==> src/rtl/cpu_pkg.sv <==
// Types and constants shared by the fetch stage and the control-unit decoder.
package cpu_pkg;

   localparam logic [31:0] RESET_PC_DEFAULT = 32'hBFC0_0000;
   localparam int unsigned INSTR_WIDTH      = 32;
   localparam int unsigned OPCODE_WIDTH     = 7;

   typedef enum logic [OPCODE_WIDTH-1:0] {
      RType       = 7'b0110011,
      Load        = 7'b0000011,
      IType       = 7'b0010011,
      SType       = 7'b0100011,
      BType       = 7'b1100011,
      AddUpp      = 7'b0010111,
      LoadUpp     = 7'b0110111,
      JumpLink    = 7'b1101111,
      JumpLinkReg = 7'b1100111
   } opcode_e;

   typedef enum logic {
      FETCH = 1'b0,
      KILL  = 1'b1
   } fetch_state_e;

endpackage

==> src/rtl/fetch_skid_fifo.sv <==
// Two-entry synchronous FIFO holding {instr, pc} words between fetch and decode.
module fetch_skid_fifo #(
   parameter int unsigned WIDTH = 64
) (
   input  logic             clk_i,
   input  logic             rst_i,
   input  logic             push_i,
   input  logic             pop_i,
   input  logic             flush_i,
   input  logic [WIDTH-1:0] data_i,
   output logic [WIDTH-1:0] data_o,
   output logic [1:0]       count_o
);

   logic [WIDTH-1:0] mem_q [2];
   logic [WIDTH-1:0] mem_d [2];
   logic             rd_ptr_q, rd_ptr_d;
   logic             wr_ptr_q, wr_ptr_d;
   logic [1:0]       count_q, count_d;

   always_comb begin
      mem_d    = mem_q;
      rd_ptr_d = rd_ptr_q;
      wr_ptr_d = wr_ptr_q;
      count_d  = count_q;
      if (flush_i) begin
         rd_ptr_d = 1'b0;
         wr_ptr_d = 1'b0;
         count_d  = 2'd0;
      end else begin
         if (push_i) begin
            mem_d[wr_ptr_q] = data_i;
            wr_ptr_d        = ~wr_ptr_q;
         end
         if (pop_i) begin
            rd_ptr_d = ~rd_ptr_q;
         end
         count_d = count_q + 2'(push_i) - 2'(pop_i);
      end
   end

   always_ff @(posedge clk_i) begin
      if (rst_i) begin
         mem_q[0] <= '0;
         mem_q[1] <= '0;
         rd_ptr_q <= 1'b0;
         wr_ptr_q <= 1'b0;
         count_q  <= 2'd0;
      end else begin
         mem_q    <= mem_d;
         rd_ptr_q <= rd_ptr_d;
         wr_ptr_q <= wr_ptr_d;
         count_q  <= count_d;
      end
   end

   assign data_o  = mem_q[rd_ptr_q];
   assign count_o = count_q;

endmodule

==> src/rtl/instr_fetch_unit.sv <==
// Fetch stage: owns the PC, drives a 1-cycle-latency instruction memory and
// hands {instr, pc} to decode through a 2-entry skid FIFO with redirect flush.
module instr_fetch_unit
   import cpu_pkg::*;
#(
   parameter int unsigned           ADDR_WIDTH = 32,
   parameter logic [ADDR_WIDTH-1:0] RESET_PC   = ADDR_WIDTH'(RESET_PC_DEFAULT)
) (
   input  logic                    clk_i,
   input  logic                    rst_i,
   output logic                    imem_req_o,
   output logic [ADDR_WIDTH-1:0]   imem_addr_o,
   input  logic [INSTR_WIDTH-1:0]  imem_rdata_i,
   input  logic                    redirect_i,
   input  logic [ADDR_WIDTH-1:0]   redirect_pc_i,
   output logic                    valid_o,
   input  logic                    ready_i,
   output logic [INSTR_WIDTH-1:0]  instr_o,
   output logic [OPCODE_WIDTH-1:0] opcode_o,
   output logic [ADDR_WIDTH-1:0]   pc_o,
   output logic [ADDR_WIDTH-1:0]   pc_plus4_o
);

   localparam int unsigned ENTRY_W = INSTR_WIDTH + ADDR_WIDTH;

   logic [ADDR_WIDTH-1:0] fetch_pc_q, fetch_pc_d;
   logic [ADDR_WIDTH-1:0] issued_pc_q, issued_pc_d;
   logic                  inflight_q, inflight_d;
   fetch_state_e          state_q, state_d;

   logic [1:0]            count;
   logic [2:0]            occupancy;
   logic                  pop, push, flush, issue;
   logic [ENTRY_W-1:0]    head;

   // Issue only when the word it returns is guaranteed a FIFO slot.
   always_comb begin
      pop         = valid_o && ready_i;
      occupancy   = 3'(count) + 3'(inflight_q) - 3'(pop);
      issue       = !rst_i && !redirect_i && (occupancy < 3'd2);

      fetch_pc_d  = fetch_pc_q;
      issued_pc_d = issued_pc_q;
      inflight_d  = 1'b0;
      state_d     = FETCH;
      flush       = 1'b0;
      push        = (state_q == FETCH) && inflight_q;

      if (issue) begin
         fetch_pc_d  = fetch_pc_q + ADDR_WIDTH'(4);
         issued_pc_d = fetch_pc_q;
         inflight_d  = 1'b1;
      end

      if (redirect_i) begin
         flush      = 1'b1;
         push       = 1'b0;
         fetch_pc_d = {redirect_pc_i[ADDR_WIDTH-1:2], 2'b00};
         state_d    = inflight_q ? KILL : FETCH;
      end
   end

   always_ff @(posedge clk_i) begin
      if (rst_i) begin
         fetch_pc_q  <= RESET_PC;
         issued_pc_q <= '0;
         inflight_q  <= 1'b0;
         state_q     <= FETCH;
      end else begin
         fetch_pc_q  <= fetch_pc_d;
         issued_pc_q <= issued_pc_d;
         inflight_q  <= inflight_d;
         state_q     <= state_d;
      end
   end

   fetch_skid_fifo #(
      .WIDTH (ENTRY_W)
   ) u_fifo (
      .clk_i   (clk_i),
      .rst_i   (rst_i),
      .push_i  (push),
      .pop_i   (pop),
      .flush_i (flush),
      .data_i  ({imem_rdata_i, issued_pc_q}),
      .data_o  (head),
      .count_o (count)
   );

   assign valid_o     = (count != 2'd0);
   assign imem_req_o  = issue;
   assign imem_addr_o = fetch_pc_q;
   assign instr_o     = head[ENTRY_W-1 -: INSTR_WIDTH];
   assign pc_o        = head[ADDR_WIDTH-1:0];
   assign opcode_o    = instr_o[OPCODE_WIDTH-1:0];
   assign pc_plus4_o  = pc_o + ADDR_WIDTH'(4);

endmodule

==> config.mk <==
export PLATFORM = asap7
export DESIGN_NAME = instr_fetch_unit
export DESIGN_NICKNAME = d
export VERILOG_FILES = /design/src/rtl/cpu_pkg.sv /design/src/rtl/fetch_skid_fifo.sv /design/src/rtl/instr_fetch_unit.sv
export SDC_FILE = /design/constraint.sdc
export NUM_CORES = 1
export LEC_CHECK = 0
export BUFFER_PORTS_ARGS = -buffer_cell BUFx3_ASAP7_75t_R
export CAP_MARGIN = 5
export CORE_ASPECT_RATIO = 0.8
export CORE_MARGIN = 3
export CORE_UTILIZATION = 35
export CORNER = TC
export DETAILED_ROUTE_END_ITERATION = 8
export SLEW_MARGIN = 20
export SYNTH_ARGS = -nofsm -noshare
export SYNTH_HDL_FRONTEND = slang
export SYNTH_SLANG_ARGS = --single-unit
==> constraint.sdc <==
# times in ps, capacitances in fF
create_clock -name clk_i -period 462 [get_ports clk_i]
set_clock_uncertainty 5 [all_clocks]
set_input_delay 23.1 -clock clk_i [delete_from_list [all_inputs] [get_ports clk_i]]
set_output_delay 23.1 -clock clk_i [all_outputs]
set_load 1 [all_outputs]
==> results.yml, run 1 <==
cells_and_area:
  layout.nets: 1501
  final_common_cell: "BUFx3"
  final_cell_mix: "BUFx3, BUFx2, DFFHQNx1, NAND2x1, OA211x2"
  area_growth_pct: 29.4
  drive_gt1_share_pct: 53.3
  fill_cells: 1965
  post-route-util_pct: 46.3
  final-seq-area_um2: 55.4
  diodes: 0
  stdcell_area_um2: 181
  layout.cells.non_filler: 1576
  multi_input_area_um2: 73.1
sta:
  postLayoutSetupSlackWorst_ps: 10.7
  maxSlewViolCount: 0
  fmax_mhz: 2220
  finalCritPeriodShare_pct: 97.7
  period_needed_ps: 451
  max_slew.worst_pin.slew_ps: 253
  setup_viol: 0
  whs_ps: 4.54
  grt_setup_unrepaired: "yes"
  max_slew_margin_pct: 21.0
  tns_ps: 0
  hold_violations: 0
hold_path:
  hp-start: "imem_rdata_i[15]"
  hold_class: "input port to flop"
power_and_ir_drop:
  p_comb_share_pct: 15.1
  switching_share_pct: 27.8
  p_leak_nw: 183
  peakVddDrop_v: 0.00276
  p_switching_uw: 353
  power_density_mw_per_mm2: 7020
  clkPwrFrac_pct: 43.1
  p_int_uw: 918
  seqPwrFrac_pct: 41.8
  finalPower_mw: 1.27
global_routing:
  grt_pass1_vias: 9987
  grt-ovfl-total: 0
  grt_start_max_net_pins: 155
  track_usage_pct: 6.60
  grt_first_pass_wirelength_mm: 5.61
synthesis:
  async_reset_ff_share_pct: 0
  ys_seq_area_share_pct: 39.6
  synth-seq-cells: 190
  synth_area_um2: 140
  synthFlopType: "DFFHQNx1"
  synth.avg_cell_area_um2: 0.128
  syn-instance-count: 1092
  yosysWarnings: 1
  synth_cell_types: 37
setup_path:
  worst-path-max-fanout: 6
  cp_cell_sequence: "BUFx6f > BUFx6f > OR3x1 > OA21x2 > OR5x1 > OR4x1 > OR3x1 > XNOR2x2 > BUFx3"
  cp-end-kind: "output pin"
  arrival_ps: 423
  r2r_start: "imem_addr_o[2]"
  timing.reg2reg.setup_slack_ps: 52
  critPathKind: "flop to output pin"
  cp_top_family: "simple AND/OR/NAND/NOR gates"
  cpPeakStageDelay_ps: 70
  start_kind: "flop"
  cp_slowest_cell: "DFFHQNx2"
  critPathLaunch: "u_fifo.rd_ptr_q"
  critPathRequiredTime_ps: 434
  cp_num_buf_inv: 3
outcome:
  status: "complete, no violations"
route:
  wirelength_mm: 3.82
  route.detailed.drc: 0
  postRouteAntennaNets: 0
  via_per_inst: 7.02
  avgRoutedWirePerCell_um: 2.42
  route.vias.total: 11100
  drt_iter0_markers: 234
  dr.pass1.iters: 4
placement:
  dp.cells: 1337
  hpwl_mm: 2.68
  io_buffers: 196
  dp_slack_ps: 36.5
  place_congestion: 0.548
  place_area_um2: 155
clocking:
  clockBufferDepth: 2
  numClockSinks: 190
  htreeDepth: 4
  path_clk_slew_ps: 16
  cts_root_buf: "BUFx8"
  cts_tree: "done"
  clock_latency_ps: 83
  cts_made_buffers: 17
floorplan:
  start_util_pct: 35.8
  die_w_um: 28.4
  coreArea_um2: 391
  pin_count: 205
  die_h_um: 23.9
  die_area_um2: 677
  placementRows: 65
job:
  drv_cap: 0
[worst reg2reg max path, stage delays in order, from the launching register on]
cell	delay, ps
DFFHQNx1	75
OR4x2	65
OR5x2	66
OR5x1	80
OR5x1	62
XNOR2x1	24
AO21x2	24
[registers in the layout, indices dropped and copies added (netlist names)]
signal           count
imem_addr_o         30
inflight_q           1
issued_pc_q         30
state_q              1
u_fifo.count_o       2
u_fifo.mem_q       124
u_fifo.rd_ptr_q      1
u_fifo.wr_ptr_q      1
[per-layer routing]
layer	wire [µm]	global-route usage, %	share of wire [%]
M7	0	0	0
M6	0	0	0
M5	218	2.44	5.7
M4	394	3.07	10
M3	1640	11.7	43
M2	1570	15.2	41
[worst paths after layout]
kind,end,depth (start not counted)
max reg2reg,imem_addr_o[29],6
min reg2reg,issued_pc_q[5],1
min,u_fifo.mem_q[111],4
max,pc_plus4_o[26],9
[kinds of logic (layout without fill, tap and decap cells)]
family	after synthesis	after routing	synth area share, %
xor gates and xnor gates	23	23	2.66
AOI/OAI and AO/OA	329	329	26.7
other	1	6	0.0313
DFF	190	190	39.6
and+or+nand+nor	354	354	22.7
buffers and inverters	195	544	8.28
[layout make-up]
class                   count  area share (%)
clock buffers              18            3.17
clock inverters            14            2.13
inverters                  95            2.47
multi-input cells         706            40.4
flip-flops and latches    190            30.6
well taps                 130            2.09
tie cells                   6           0.145
repair buffers            417            19.0
[power groups by stage]
stage | Combinational (mW) | Sequential, mW | Clock (mW)
after floorplan | 0.112 | 0.544 | 0
after global placement | 0.166 | 0.548 | 0
after detailed placement | 0.166 | 0.547 | 0
after CTS | 0.192 | 0.532 | 0.554
after global routing | 0.203 | 0.532 | 0.568
final | 0.192 | 0.532 | 0.548
[cell usage after synthesis (4+ instances only)]
cell,instances,area [µm²]
AND2x2,79,6.91
AND3x1,8,0.700
AO21x1,40,3.50
AO221x1,7,1.02
AO32x1,15,1.75
AOI21x1,60,7.00
BUFx2,98,7.14
DFFHQNx1,190,55.4
INVx1,95,4.16
NAND2x1,157,13.7
NOR2x1,25,2.19
OA211x2,149,17.4
OA21x2,38,3.88
OAI21x1,7,0.816
OR2x2,15,1.31
OR3x1,35,3.06
OR4x1,17,1.74
OR5x1,6,0.700
XNOR2x2,17,2.73
XOR2x2,4,0.642
[repair_timing]
action                                  4_1_cts  5_1_grt
setup buffers                                 5        7
gates cloned                                  0        1
pin swaps                                     2        7
endpoints found under the hold margin       103       14
resized for setup                             3       10
endpoints found under the setup margin       21        8
hold buffers                                184       10
Power figures use the tool's default switching activity.
==> inputs of run 2 (changes only) <==
RECOVER_POWER = 25   (was default)
==> results.yml, run 2 (synthesis results as in run 1) <==
outcome:
  status: "complete, but fails checks"
  violations: "slew limit"
route:
  dr.pass1.iters: 4
  highest-signal-layer: "M5"
  route.detailed.drc: 0
  avgRoutedWirePerCell_um: 2.42
  drt_iter0_markers: 216
  wl_m4_um: 387
  route.vias.total: 11000
  m2_length_mm: 1.57
  postRouteAntennaNets: 0
  wl_m3_mm: 1.65
  wirelength_mm: 3.81
  via_per_inst: 6.99
clocking:
  htreeDepth: 4
  numClockSinks: 190
  cts_made_buffers: 17
  cts_root_buf: "BUFx8"
  path_clk_slew_ps: 16
  clock_latency_ps: 83
  cts_tree: "done"
  clockBufferDepth: 2
cells_and_area:
  area_growth_pct: 28.9
  layout.nets: 1501
  final_cell_mix: "BUFx2, DFFHQNx1, BUFx3, NAND2x1, OA211x2"
  fill_cells: 1975
  final_common_cell: "BUFx2"
  top_register: "u_fifo.mem_q"
  drive_gt1_share_pct: 53.3
  diodes: 0
  largest_reg_flops: 124
placement:
  hpwl_mm: 2.68
  place_congestion: 0.548
  io_buffers: 196
setup_path:
  cpPeakStageDelay_ps: 70
  cp_cell_sequence: "BUFx6f > BUFx6f > OR3x1 > OA21x2 > OR5x1 > OR4x1 > OR3x1 > XNOR2x2 > BUFx3"
  cp_num_buf_inv: 3
  critPathRequiredTime_ps: 434
  critPathKind: "flop to output pin"
  start_kind: "flop"
  arrival_ps: 423
  cp_slowest_cell: "DFFHQNx2"
  cp_top_family: "simple AND/OR/NAND/NOR gates"
  worst-path-max-fanout: 6
  cp-end-kind: "output pin"
sta:
  period_needed_ps: 451
  maxSlewViolCount: 155
  hold_violations: 0
  fmax_mhz: 2220
  tns_ps: 0
  whs_ps: 5.33
  setup_viol: 0
  max_slew_margin_pct: -42.8
  finalCritPeriodShare_pct: 97.7
  max_slew.worst_pin.slew_ps: 457
  grt_setup_unrepaired: "yes"
floorplan:
  die_area_um2: 677
  pin_count: 205
  start_util_pct: 35.8
  die_w_um: 28.4
  die_h_um: 23.9
  coreArea_um2: 391
  placementRows: 65
global_routing:
  grt_pass1_vias: 9987
  grt_start_max_net_pins: 155
  track_usage_pct: 6.60
  grt_first_pass_wirelength_mm: 5.61
  grt-ovfl-total: 0
job:
  drv_cap: 0
power_and_ir_drop:
  power_density_mw_per_mm2: 7040
  p_leak_nw: 181
  peakVddDrop_v: 0.00276
hold_path:
  hold_class: "input port to flop"
## run 2: cell count changes in the layout (fill, tap and decap cells not counted)
| cell | delta |
|---|---|
| BUFx6f | -1 |
| BUFx2 | +35 |
| BUFx3 | -33 |
| BUFx10 | -1 |
## run 2: worst paths after layout
path	endpoint	startpoint	cells after the start	slack [ps]
setup / recovery	pc_plus4_o[26]	u_fifo.rd_ptr_q	9	11
hold / removal	u_fifo.mem_q[126]	imem_rdata_i[30]	4	5
setup reg to reg	imem_addr_o[29]	imem_addr_o[2]	6	49
hold reg to reg	issued_pc_q[5]	imem_addr_o[5]	1	56
## run 2: layout make-up
type / count / area [µm²] / share of cell area (%)
Clock buffer: 18 / 5.74 / 3.18
Clock inverter: 14 / 3.86 / 2.14
Multi-Input combinational cell: 706 / 73.1 / 40.5
Timing Repair Buffer: 417 / 33.8 / 18.7
Inverter: 95 / 4.48 / 2.48
Tie cell: 6 / 0.262 / 0.146
Sequential cell: 190 / 55.4 / 30.7
Tap cell: 130 / 3.79 / 2.10
## run 2: power breakdown
part / leakage [nW] / total [mW] / internal [mW] / switching (mW)
Clock: 11.9 / 0.548 / 0.296 / 0.252
Combinational: 126 / 0.190 / 0.108 / 0.0820
Sequential: 42.2 / 0.532 / 0.513 / 0.0185
Total: 181 / 1.27 / 0.916 / 0.353
## run 2: through the flow
step / setup slack, ps / util (%) / std cells / area [µm²] / power (mW)
2_1_floorplan: 87.2 / - / 1097 / 140 / 0.656
3_3_place_gp: 40.2 / 39.7 / 1337 / 155 / 0.713
3_5_place_dp: 36.5 / 39.7 / 1337 / 155 / 0.714
4_1_cts: -1.04 / 45.8 / 1558 / 179 / 1.28
5_1_grt: -4.00 / 46.1 / 1576 / 180 / 1.30
6_report: 10.8 / 46.1 / 1576 / 180 / 1.27
## run 2: routing by layer
layer	GRT usage (%)	vias to the layer above
M7	0	-
M6	0	0
M5	2.44	0
M4	3.07	150
M3	11.7	540
M2	15.2	5923
M1	-	4410
## run 2: worst min-delay path: stages
cell     delay (ps)
BUFx2            16
BUFx3            16
BUFx2            18
OA211x2          31
## run 2: repair_timing
action                                  CTS  global route
resized for setup                         3            10
pin swaps                                 2             7
gates cloned                              0             1
hold endpoints to repair                103            14
setup buffers                             5             7
endpoints found under the setup margin   21             8
hold buffers                            184            10
==> inputs of run 3 (changes only) <==
SYNTH_HIERARCHICAL = 1   (was default)
SYNTH_MINIMUM_KEEP_SIZE = 0   (was default)
==> results.yml, run 3 <==
route:
  m2_length_mm: 1.55
  route.detailed.drc: 0
  postRouteAntennaNets: 0
  avgRoutedWirePerCell_um: 2.33
  drt_iter0_markers: 263
  wirelength_mm: 3.82
  route.vias.total: 11500
  dr.pass1.iters: 4
  wl_m3_mm: 1.62
  via_per_inst: 7.00
  wl_m4_um: 411
clocking:
  numClockSinks: 194
  clockBufferDepth: 2
  cts_root_buf: "BUFx8"
  cts_made_buffers: 17
  htreeDepth: 4
  clock_latency_ps: 82
  cts_tree: "done"
  path_clk_slew_ps: 16
global_routing:
  grt_first_pass_wirelength_mm: 5.65
  grt_start_max_net_pins: 129
  grt-ovfl-total: 0
  track_usage_pct: 6.39
  grt_pass1_vias: 10300
sta:
  tns_ps: -112
  setup_viol: 13
  period_needed_ps: 481
  fmax_mhz: 2080
  finalCritPeriodShare_pct: 104
  hold_violations: 0
  max_slew_margin_pct: 19.4
  max_slew.worst_pin.slew_ps: 258
  grt_setup_unrepaired: "yes"
  whs_ps: 3.84
  maxSlewViolCount: 0
  postLayoutSetupSlackWorst_ps: -18.7
hold_path:
  hold_class: "input port to flop"
  hold_end: "u_fifo/mem_q[61]"
  worstHoldPathCells: 4
  hp-start: "imem_rdata_i[29]"
synthesis:
  synth_top_area_share_pct: 39.1
  synthMostInstantiatedCell: "NAND2x1"
  synth_cell_types: 33
  synth-seq-cells: 194
  netlist_top_cells_count: "NAND2x1, DFFHQNx1, OA211x2, INVx1, OA21x2"
  ys_seq_area_share_pct: 39.1
  synthFlopType: "DFFHQNx1"
  synth_area_um2: 145
  syn-instance-count: 1138
  synth_top_area_cell: "DFFHQNx1"
  yosysWarnings: 33
  synthTopCellsByArea: "DFFHQNx1, NAND2x1, OA211x2, OA21x2, INVx1"
  synth.avg_cell_area_um2: 0.127
  async_reset_ff_share_pct: 0
setup_path:
  critPathKind: "flop to output pin"
  timing.reg2reg.setup_slack_ps: 31
  critPathRequiredTime_ps: 434
  rr_endpoint: "u_fifo/mem_q[60]"
  start_kind: "flop"
  r2r_start: "inflight_q"
  arrival_ps: 453
  ff2ff_path_depth: 9
  worst-path-max-fanout: 6
  cp-end-kind: "output pin"
cells_and_area:
  layout.cells.non_filler: 1639
  largest_reg_flops: 128
  top_register: "u_fifo/mem_q"
  post-route-util_pct: 46.3
  area_growth_pct: 29.4
  final_common_cell: "NAND2x1"
  fill_cells: 2008
  diodes: 0
  drive_gt1_share_pct: 52.2
  layout.nets: 1562
  final_cell_mix: "NAND2x1, BUFx2, BUFx3, DFFHQNx1, OA211x2"
job:
  drv_cap: 0
floorplan:
  start_util_pct: 35.8
  coreArea_um2: 404
  placementRows: 66
  pin_count: 205
  die_w_um: 28.7
  die_h_um: 24.2
  die_area_um2: 694
power_and_ir_drop:
  peakVddDrop_v: 0.00397
  power_density_mw_per_mm2: 7040
  p_leak_nw: 195
placement:
  io_buffers: 200
  hpwl_mm: 2.54
  dp.cells: 1392
  dp_slack_ps: 41.1
  place_congestion: 0.534
outcome:
  status: "complete, but fails checks"
  violations: "setup timing"
run 3: cell types whose count changed in the layout (fill, tap and decap cells not counted), moves of 13 or more:
cell,before,now
AND2x2,79,12
NAND2x1,157,221
AOI21x1,60,4
INVx1,92,141
OA21x2,38,82
AO21x1,39,19
BUFx3,179,196
BUFx2,229,213
XOR2x2,4,18
AO22x1,1,14
run 3: area by class of cell:
type                            count  area [µm²]  share of cell area, %
Clock buffer                       19        5.95                   3.18
Timing Repair Buffer              430        36.9                   19.7
Multi-Input combinational cell    702        74.8                   40.0
Sequential cell                   194        56.6                   30.3
Inverter                          143        6.30                   3.37
Tie cell                            6       0.262                  0.140
Tap cell                          132        3.85                   2.06
Clock inverter                     13        2.39                   1.28
run 3: repair_timing:
item / 4_1_cts / 5_1_grt
pin swaps: 18 / 14
setup buffers: 19 / 9
setup endpoints to repair: 20 / 20
hold buffers: 180 / 0
cloned: 5 / 0
endpoints found under the hold margin: 95 / 0
resized for setup: 28 / 10
run 3: report_power, final:
| part | leakage [nW] | internal, mW | switching [mW] |
|---|---|---|---|
| sequential | 43.2 | 0.533 | 0.0227 |
| combinational | 140 | 0.129 | 0.0986 |
| clock | 11.5 | 0.297 | 0.236 |
run 3: cells by family (layout without fill, tap and decap cells):
family          count (synthesis)  in the layout  synth area share, %
compound gates                308            308                 24.1
xor+xnor                       38             38                 4.22
simple gates                  356            356                 22.1
flops                         194            194                 39.1
buf+inv                       241            605                 10.4
other cells                     1              6               0.0303
run 3: per-layer routing:
layer	part of all wire, %	GRT usage [%]	vias up
M1	-	-	4541
M2	41	14.4	6184
M3	42	11.1	581
M4	11	3.44	155
M5	6.2	2.57	4
M6	0.026	0	0
M7	0	0	-
run 3: how the worst max path moves through the flow:
stage | start | endpoint
6_report | u_fifo/rd_ptr_q | pc_plus4_o[27]
5_1_grt | u_fifo/rd_ptr_q | pc_plus4_o[27]
4_1_cts | u_fifo/rd_ptr_q | pc_plus4_o[31]
3_5_place_dp | u_fifo/rd_ptr_q | pc_plus4_o[26]
3_3_place_gp | u_fifo/rd_ptr_q | pc_plus4_o[26]
2_1_floorplan | u_fifo/rd_ptr_q | pc_plus4_o[31]
run 3: critical path, cell delays in order, from the launching register on:
cell and delay, ps:
DFFHQNx3 91, BUFx6f 34, NAND2x2 12, OA21x2 27, AND5x2 47, AND5x2 42
AND4x1 39, AND3x1 29, XOR2x2 28, BUFx3 19
run 3: stage by stage:
| step | power, mW | area (µm²) |
|---|---|---|
| 5_1_grt | 1.35 | 187 |
| 4_1_cts | 1.32 | 185 |
| 6_report | 1.32 | 187 |
| 2_1_floorplan | 0.704 | 145 |
| 3_5_place_dp | 0.769 | 159 |
| 3_3_place_gp | 0.768 | 159 |
